==> config.mk <==
export PLATFORM = asap7
export DESIGN_NAME = dm_access_ctrl_flat
export DESIGN_NICKNAME = d
export VERILOG_FILES = /design/src/rtl/dm_access_ctrl_if.sv /design/src/rtl/dm_access_ctrl.sv /design/src/flat_wrapper.sv
export SDC_FILE = /design/constraint.sdc
export NUM_CORES = 1
export LEC_CHECK = 0
export CAP_MARGIN = 20
export CORE_MARGIN = 1.2
export CORE_UTILIZATION = 39
export CORNER = TC
export DETAILED_ROUTE_END_ITERATION = 7
export DONT_BUFFER_PORTS = 1
export PLACE_DENSITY = 0.66
export SYNTH_ARGS = -nofsm -noshare
export SYNTH_HDL_FRONTEND = slang
export SYNTH_SLANG_ARGS = --single-unit
==> constraint.sdc <==
# times in ps, capacitances in fF
create_clock -name clk -period 690 [get_ports clk]
set_input_delay 172.5 -clock clk [delete_from_list [all_inputs] [get_ports clk]]
set_output_delay 172.5 -clock clk [all_outputs]
set_load 3 [all_outputs]
==> src/rtl/dm_access_ctrl_if.sv <==
// Load/store bus between the datapath/control side and the access
// controller, plus the controller's port onto the word-organised data memory.
interface dm_access_ctrl_if #(
    parameter int ADDR_W = 10
);
    // Requester side
    logic              req;
    logic              we;
    logic [1:0]        size;
    logic              sext;
    logic [31:0]       addr;
    logic [31:0]       wdata;
    logic              busy;
    logic              done;
    logic              fault;
    logic [31:0]       rdata;
    // Data memory side
    logic [ADDR_W-1:0] dm_addr;
    logic [31:0]       dm_din;
    logic              dm_we;
    logic [31:0]       dm_dout;

    // Controller view
    modport slave (
        input  req, we, size, sext, addr, wdata, dm_dout,
        output busy, done, fault, rdata, dm_addr, dm_din, dm_we
    );

    // Requester + memory view (the environment around the controller)
    modport master (
        output req, we, size, sext, addr, wdata, dm_dout,
        input  busy, done, fault, rdata, dm_addr, dm_din, dm_we
    );
endinterface

==> src/rtl/dm_access_ctrl.sv <==
// Load/store access controller: byte/half/word loads with sign or zero
// extension, sub-word stores via read-modify-write on the full memory word,
// alignment and range faulting without touching memory.
module dm_access_ctrl #(
    parameter int ADDR_W    = 10,
    parameter int RANGE_CHK = 1
) (
    input  logic              clk,
    input  logic              rst,
    dm_access_ctrl_if.slave   bus
);
    localparam logic [1:0] SZ_BYTE = 2'b00;
    localparam logic [1:0] SZ_HALF = 2'b01;

    typedef enum logic [1:0] {
        S_IDLE   = 2'd0,
        S_ACCESS = 2'd1,
        S_DONE   = 2'd2
    } state_t;

    state_t            state_q;
    logic [ADDR_W+1:0] addr_q;
    logic [31:0]       wdata_q;
    logic              we_q;
    logic [1:0]        size_q;
    logic              sext_q;
    logic              fault_q;
    logic              busy_q;
    logic              done_q;
    logic [31:0]       rdata_q;

    logic              misalign_d;
    logic              range_err_d;
    logic [31:0]       load_d;
    logic [31:0]       merge_d;
    logic [31:0]       lane_shift;
    logic [7:0]        byte_v;
    logic [15:0]       half_v;
    logic              dm_we_d;

    // Alignment and range check on the incoming (not yet latched) request
    always_comb begin
        misalign_d = 1'b0;
        case (bus.size)
            SZ_BYTE: misalign_d = 1'b0;
            SZ_HALF: misalign_d = bus.addr[0];
            default: misalign_d = |bus.addr[1:0];
        endcase
        range_err_d = (RANGE_CHK != 0) && ((bus.addr >> (ADDR_W + 2)) != 32'd0);
    end

    // Lane selection and extension of the memory word for loads
    always_comb begin
        lane_shift = bus.dm_dout >> {addr_q[1:0], 3'b000};
        byte_v     = lane_shift[7:0];
        half_v     = addr_q[1] ? bus.dm_dout[31:16] : bus.dm_dout[15:0];
        case (size_q)
            SZ_BYTE: load_d = {{24{sext_q & byte_v[7]}}, byte_v};
            SZ_HALF: load_d = {{16{sext_q & half_v[15]}}, half_v};
            default: load_d = bus.dm_dout;
        endcase
    end

    // Store merge: replace only the addressed lane(s) of the current word
    always_comb begin
        merge_d = bus.dm_dout;
        case (size_q)
            SZ_BYTE: merge_d[{addr_q[1:0], 3'b000} +: 8]  = wdata_q[7:0];
            SZ_HALF: merge_d[{addr_q[1], 4'b0000} +: 16]  = wdata_q[15:0];
            default: merge_d = wdata_q;
        endcase
    end

    // Write strobe decoded from state so an async reset kills it immediately
    assign dm_we_d     = (state_q == S_ACCESS) && we_q;

    assign bus.busy    = busy_q;
    assign bus.done    = done_q;
    assign bus.fault   = done_q & fault_q;
    assign bus.rdata   = rdata_q;
    assign bus.dm_addr = addr_q[ADDR_W+1:2];
    assign bus.dm_we   = dm_we_d;
    assign bus.dm_din  = dm_we_d ? merge_d : 32'd0;

    // Access FSM with registered busy/done/rdata
    always_ff @(posedge clk or posedge rst) begin
        if (rst) begin
            state_q <= S_IDLE;
            addr_q  <= '0;
            wdata_q <= '0;
            we_q    <= 1'b0;
            size_q  <= '0;
            sext_q  <= 1'b0;
            fault_q <= 1'b0;
            busy_q  <= 1'b0;
            done_q  <= 1'b0;
            rdata_q <= '0;
        end else begin
            case (state_q)
                S_IDLE: begin
                    done_q <= 1'b0;
                    if (bus.req) begin
                        addr_q  <= bus.addr[ADDR_W+1:0];
                        wdata_q <= bus.wdata;
                        we_q    <= bus.we;
                        size_q  <= bus.size;
                        sext_q  <= bus.sext;
                        busy_q  <= 1'b1;
                        if (misalign_d || range_err_d) begin
                            // Faulted: skip memory entirely
                            fault_q <= 1'b1;
                            done_q  <= 1'b1;
                            state_q <= S_DONE;
                        end else begin
                            fault_q <= 1'b0;
                            state_q <= S_ACCESS;
                        end
                    end
                end
                S_ACCESS: begin
                    // Memory commits the store on this same edge
                    if (!we_q) rdata_q <= load_d;
                    done_q  <= 1'b1;
                    state_q <= S_DONE;
                end
                S_DONE: begin
                    done_q  <= 1'b0;
                    busy_q  <= 1'b0;
                    state_q <= S_IDLE;
                end
                default: begin
                    done_q  <= 1'b0;
                    busy_q  <= 1'b0;
                    state_q <= S_IDLE;
                end
            endcase
        end
    end
endmodule

==> src/flat_wrapper.sv <==
// flat-port wrapper written by rule: the top's interface ports become plain ports
module dm_access_ctrl_flat 
#(
    parameter int ADDR_W    = 10,
    parameter int RANGE_CHK = 1
)
  (clk, rst, bus_req, bus_we, bus_size, bus_sext, bus_addr, bus_wdata, bus_dm_dout, bus_busy, bus_done, bus_fault, bus_rdata, bus_dm_addr, bus_dm_din, bus_dm_we);
  dm_access_ctrl_if #(.ADDR_W(ADDR_W)) bus_i ();
  input  logic clk;
  input  logic rst;
  input wire logic [$bits(bus_i.req)-1:0] bus_req;
  input wire logic [$bits(bus_i.we)-1:0] bus_we;
  input wire logic [$bits(bus_i.size)-1:0] bus_size;
  input wire logic [$bits(bus_i.sext)-1:0] bus_sext;
  input wire logic [$bits(bus_i.addr)-1:0] bus_addr;
  input wire logic [$bits(bus_i.wdata)-1:0] bus_wdata;
  input wire logic [$bits(bus_i.dm_dout)-1:0] bus_dm_dout;
  output wire logic [$bits(bus_i.busy)-1:0] bus_busy;
  output wire logic [$bits(bus_i.done)-1:0] bus_done;
  output wire logic [$bits(bus_i.fault)-1:0] bus_fault;
  output wire logic [$bits(bus_i.rdata)-1:0] bus_rdata;
  output wire logic [$bits(bus_i.dm_addr)-1:0] bus_dm_addr;
  output wire logic [$bits(bus_i.dm_din)-1:0] bus_dm_din;
  output wire logic [$bits(bus_i.dm_we)-1:0] bus_dm_we;
  assign bus_i.req = bus_req;
  assign bus_i.we = bus_we;
  assign bus_i.size = bus_size;
  assign bus_i.sext = bus_sext;
  assign bus_i.addr = bus_addr;
  assign bus_i.wdata = bus_wdata;
  assign bus_i.dm_dout = bus_dm_dout;
  assign bus_busy = bus_i.busy;
  assign bus_done = bus_i.done;
  assign bus_fault = bus_i.fault;
  assign bus_rdata = bus_i.rdata;
  assign bus_dm_addr = bus_i.dm_addr;
  assign bus_dm_din = bus_i.dm_din;
  assign bus_dm_we = bus_i.dm_we;
  dm_access_ctrl #(.ADDR_W(ADDR_W), .RANGE_CHK(RANGE_CHK)) u_core (.clk(clk), .rst(rst), .bus(bus_i));
endmodule
==> run metrics, run 1 <==
drt via density 7.85; Via Count 6671; Yosys top cell by area DFFASRHQNx1; Yosys reg bits 85; DRT iter0 DRCs 267; synth unique cells 32; hold-fix buffers at CTS 0; ys flop type DFFASRHQNx1; Gate power share 34.0%; critical path fanouts, max 21; Final Wtd Congestion 0.571; Cell Pwr Density 3860 nW/um2; post-CTS setup buffers 0; Sw Pwr 0.136 mW; Final Hold Viols 0; Tot GR Track Use 9.41%; Fillers 1193; GR Overflow Total 0; CP required 518 ps; Synth Warn # 1; Clock Sinks 85; post-synthesis cell area 88.9 um2; clk slew on worst S/H paths 28 ps; Net count, final 838; Antenna Cells 0; pin count of the biggest net entering global routing 65; most frequent cells in the layout 92 x NAND2x1, 85 x DFFASRHQNx1, 85 x TIEHIx1; routed len/inst 2.84 um; Slew HR 27.2%; Pint 0.223 mW; Setup violations, final 0; Reg2Reg Depth 5; drt first pass iters 4; Critical-path top delay cell DFFASRHQNx1; Worst-Skew Late Latency 68 ps; CP Capture Type output pin; commonest non-fill, non-tap cell in the layout NAND2x1; DR DRC count 0; Leakage 64.1 nW; hold_sp u_core.bus.rdata[14]; Critical Path, Cell by Cell AND2x2 -> AO22x1 -> OR2x2 -> AOI21x1; Hold Path Stages 1; Slew Limit Fails 0; share of the synthesized area in the top cell type 36.2%; CTS HTree Levels 3; standard-cell row count 55; Final Skew 6.06 ps; first-pass GRT wire length 3510 um; reg-to-reg endpoint u_core.bus.rdata[8]; min Tclk post-route 591 ps; Async S/R FF share, synth 100%; Clock Power Share 26.7%; post-route cell area 93.2 um2; area grow syn2layout 4.79%; Die Wd 17.5 um; Post-Syn Instances 700; root buffer cell BUFx4; TNS Setup 0 ps; num ports 181; reg2reg setup slack 285 ps; CP Class register to output pin; Post-DP HPWL 1800 um; Reg-to-Reg Start u_core.addr_q[1]; Core ar. 223 um2; final core occ 41.8%; layout cell share with drive strength beyond 1 30.5%; dpl cells 834; worst hold path endpoint u_core.bus.rdata[14]; Avg Cell Area, Syn 0.127 um2; Worst Hold Class register to register; placed cell areas 91.3 um2; CP arrival 419 ps; sequential power share 39.2%; non-filler instance count after layout 850; Max Root-Sink Buffers 2; FMAX 1.69 GHz; cts repair resizes 0; Port-buffer cells 0; Net Sw Frac 38.0%; die area 306 um2; Worst Max-Slew Pin Slew 233 ps; vias in the first global route 5860; sequential element share of the synthesized area 36.2%; CTS tree built; slowest stage delay, CP 129 ps; period utilization 85.7%; Setup crit start kind register; status complete, no violations; max_cap viols 0; Routed Wire Length 2410 um; RSZ-0062 raised after global routing no; height of the die 17.5 um; TritonCTS buffer count 9; initial core utilization 39.9%; antenna-violating nets left 0; largest cells by area after synthesis DFFASRHQNx1 36%, OA21x2 9.2%, NAND2x1 9.1%, OR2x2 5.6%, BUFx2 4.8%; peak supply drop 0.959 mV
==> worst max-delay path, delay by kind of cell, from the launching register on <==
family	cells	cell delay (ps)
AOI/OAI and AO/OA	2	106
and+or+nand+nor	2	107
DFF	1	129
==> power by group through the flow <==
stage | registers [mW] | clock network (mW) | logic [mW]
finish | 0.141 | 0.0960 | 0.122
global route | 0.142 | 0.102 | 0.128
CTS | 0.141 | 0.0978 | 0.122
detailed placement | 0.144 | 0 | 0.121
global placement | 0.144 | 0 | 0.121
floorplan | 0.141 | 0 | 0.120
==> metrics by stage <==
step / setup slack, ps / hold WS [ps] / power [mW]
after global placement: 187 / 56.7 / 0.265
after CTS: 103 / 56.5 / 0.360
after detailed placement: 182 / 57.2 / 0.266
after global routing: 86.3 / 57.6 / 0.372
final: 98.9 / 56.4 / 0.359
after floorplan: 259 / 55.2 / 0.261
==> synthesized netlist by cell type, types with 17 or more instances <==
| cell type | n |
|---|---|
| AO221x1 | 19 |
| OA21x2 | 80 |
| OA211x2 | 22 |
| BUFx2 | 59 |
| OR3x1 | 17 |
| AOI21x1 | 26 |
| NAND2x1 | 92 |
| OR2x2 | 57 |
| DFFASRHQNx1 | 85 |
| INVx1 | 87 |
| AO21x1 | 43 |
==> final cells by class <==
type	count	area (um2)	area share [%]
clock buffers	12	1.47	1.58
clock inverters	4	0.350	0.376
inverters	88	3.92	4.21
multi-input cells	458	47.5	51.0
flip-flops and latches	85	32.2	34.6
well taps	110	3.21	3.44
tie cells	85	3.72	3.99
repair buffers	8	0.758	0.814
==> cell families (layout without fill, tap and decap cells) <==
logic type / after synthesis / count (layout) / share of synthesized area [%]
buf+inv: 156 / 112 / 10.3
other cells: 1 / 85 / 0.0492
simple gates: 209 / 209 / 20.7
compound gates: 249 / 249 / 32.8
flops: 85 / 85 / 36.2
==> per-layer routing <==
| layer | track usage (%) | routed length (um) |
|---|---|---|
| M4 | 4.46 | 356 |
| M3 | 16.0 | 1020 |
| M7 | 0 | 0 |
| M5 | 4.39 | 174 |
| M6 | 0 | 5 |
| M2 | 22.1 | 860 |
==> flip-flops by register name, indices dropped and copies added, names as in the netlist <==
signal and flops:
u_core.bus.busy 1, u_core.wdata_q 32, u_core.state_q 2, u_core.sext_q 1, u_core.size_q 2, u_core.bus.done 1, u_core.we_q 1, u_core.addr_q 12
u_core.fault_q 1, u_core.bus.rdata 32
==> worst max-delay path by stage <==
| stage | start | endpoint | slack [ps] | cells after the start |
|---|---|---|---|---|
| finish | u_core.size_q[0] | bus_dm_din[3] | 99 | 4 |
| global route | u_core.size_q[0] | bus_dm_din[2] | 86 | 4 |
| CTS | u_core.size_q[0] | bus_dm_din[2] | 103 | 4 |
| detailed placement | u_core.size_q[0] | bus_dm_din[2] | 182 | 4 |
| global placement | u_core.size_q[0] | bus_dm_din[2] | 187 | 4 |
| floorplan | bus_dm_dout[24] | bus_dm_din[24] | 259 | 4 |
(Power assumes the default switching activity.)
==> inputs of run 2 (changes only) <==
Settings changed: ABC_CLOCK_PERIOD_IN_PS set to 690, CORE_MARGIN 1.2 to 1.
==> run metrics, run 2 (synthesized netlist as in run 1, its figures left out) <==
Clock Sinks 85 (unchanged); period utilization 85.5% (was 85.7%); Core ar. 224 um2 (was 223 um2); CTS tree built (unchanged); Antenna Cells 0 (unchanged); initial core utilization 39.7% (was 39.9%); max_cap viols 0 (unchanged); most frequent cells in the layout 92 x NAND2x1, 85 x DFFASRHQNx1, 85 x TIEHIx1 (unchanged); Slew HR 32.3% (was 27.2%); Worst Hold Class register to register (unchanged); register area 32.2 um2 (unchanged); min Tclk post-route 590 ps (was 591 ps); Final Hold Viols 0 (unchanged); TritonCTS buffer count 9 (unchanged); TNS Setup 0 ps (unchanged); CP Capture Type output pin (unchanged); Worst-Skew Late Latency 66 ps (was 68 ps); commonest non-fill, non-tap cell in the layout NAND2x1 (unchanged); CTS HTree Levels 3 (unchanged); DRT iter0 DRCs 308 (was 267); CP bufs+invs 0 (unchanged); CP arrival 417 ps (was 419 ps); die area 292 um2 (was 306 um2); Worst Max-Slew Pin Slew 217 ps (was 233 ps); status complete, no violations (unchanged); cts repair resizes 0 (unchanged); Routed Wire Length 2370 um (was 2410 um); slowest stage delay, CP 125 ps (was 129 ps); clk slew on worst S/H paths 26 ps (was 28 ps); Setup violations, final 0 (unchanged); Reg-to-Reg Start u_core.addr_q[1] (unchanged); CP required 518 ps (about the same); Net count, final 838 (unchanged); Leakage 64.1 nW (about the same); CP Class register to output pin (unchanged); family with the most delay on the worst path flip-flops (unchanged); first-pass GRT wire length 3420 um (was 3510 um); Max Root-Sink Buffers 2 (unchanged); Multi-input gate area 47.5 um2 (unchanged); placed cell areas 91.3 um2 (about the same); critical path fanouts, max 21 (unchanged); Final Skew 4.24 ps (was 6.06 ps); pin count of the biggest net entering global routing 65 (unchanged); drt first pass iters 6 (was 4); height of the die 17.1 um (was 17.5 um); area grow syn2layout 4.80% (was 4.79%); Tot GR Track Use 9.67% (was 9.41%); Cell Pwr Density 3880 nW/um2 (was 3860 nW/um2); Final Wtd Congestion 0.576 (was 0.571); GR Overflow Total 0 (unchanged); Post-DP HPWL 1760 um (was 1800 um); post-CTS setup buffers 0 (unchanged); vias in the first global route 5833 (was 5860); Die Wd 17.1 um (was 17.5 um); root buffer cell BUFx4 (unchanged); drt via density 7.88 (was 7.85); standard-cell row count 55 (unchanged); antenna-violating nets left 0 (unchanged); Slew Limit Fails 0 (unchanged); DR DRC count 0 (unchanged); hold-fix buffers at CTS 0 (unchanged); num ports 181 (unchanged); Critical-path top delay cell DFFASRHQNx1 (unchanged); Setup crit start kind register (unchanged); layout cell share with drive strength beyond 1 30.5% (unchanged); RSZ-0062 raised after global routing no (unchanged); Port-buffer cells 0 (unchanged); peak supply drop 1.24 mV (was 0.959 mV); crit path from u_core.size_q[0] (unchanged); routed len/inst 2.79 um (was 2.84 um); Fillers 1181 (was 1193); post-route cell area 93.2 um2 (about the same); FMAX 1.70 GHz (was 1.69 GHz); Critical Path, Cell by Cell AND2x2 -> AO22x1 -> OR2x2 -> AOI21x1 (unchanged); Via Count 6701 (was 6671); hold_sp u_core.bus.rdata[0] (was u_core.bus.rdata[14])
-- run 2: area by class of cell --
cell class / count / area share, %
inverters: 88 / 4.21
well taps: 110 / 3.44
flip-flops and latches: 85 / 34.6
clock inverters: 2 / 0.156
multi-input cells: 458 / 51.0
tie cells: 85 / 3.99
repair buffers: 8 / 0.751
clock buffers: 14 / 1.88
-- run 2: metrics by stage --
stage          setup slack, ps  utilization [%]  power, mW  hold slack (ps)  cells
4_1_cts                    106             41.6      0.362             56.4    850
3_3_place_gp               186             40.8      0.265             56.8    834
5_1_grt                   87.4             41.6      0.375             56.7    850
2_1_floorplan              259                -      0.261             55.2    784
3_5_place_dp               181             40.8      0.266             57.3    834
6_report                   100             41.6      0.362             55.9    850
-- run 2: path summary, 6_finish.rpt --
kind                                              to  slack [ps]  cells past startpoint
worst min-delay path             u_core.bus.rdata[0]          56                      1
min in group asynchronous       u_core.bus.rdata[17]         104                      1
worst max register to register  u_core.bus.rdata[11]         276                      5
worst min register to register   u_core.bus.rdata[0]          56                      1
max in group asynchronous          u_core.wdata_q[8]         444                      2
worst max-delay path                   bus_dm_din[6]         100                      4
-- run 2: routing by layer --
| layer | GRT usage [%] | routed length (um) |
|---|---|---|
| M7 | 0 | 0 |
| M6 | 0 | 0 |
| M5 | 4.25 | 166 |
| M4 | 4.65 | 364 |
| M3 | 17.0 | 1020 |
| M2 | 22.1 | 817 |
-- run 2: power by group --
| part | internal [mW] | switching [mW] |
|---|---|---|
| clock | 0.0478 | 0.0506 |
| sequential | 0.129 | 0.0141 |
| combinational | 0.0520 | 0.0686 |
-- run 2: worst register-to-register path, stage delays in order (launching register included) --
cell and delay, ps:
DFFASRHQNx1 66, BUFx3 74, AND2x2 55, AO21x1 66, AOI221x1 95, AOI22x1 38
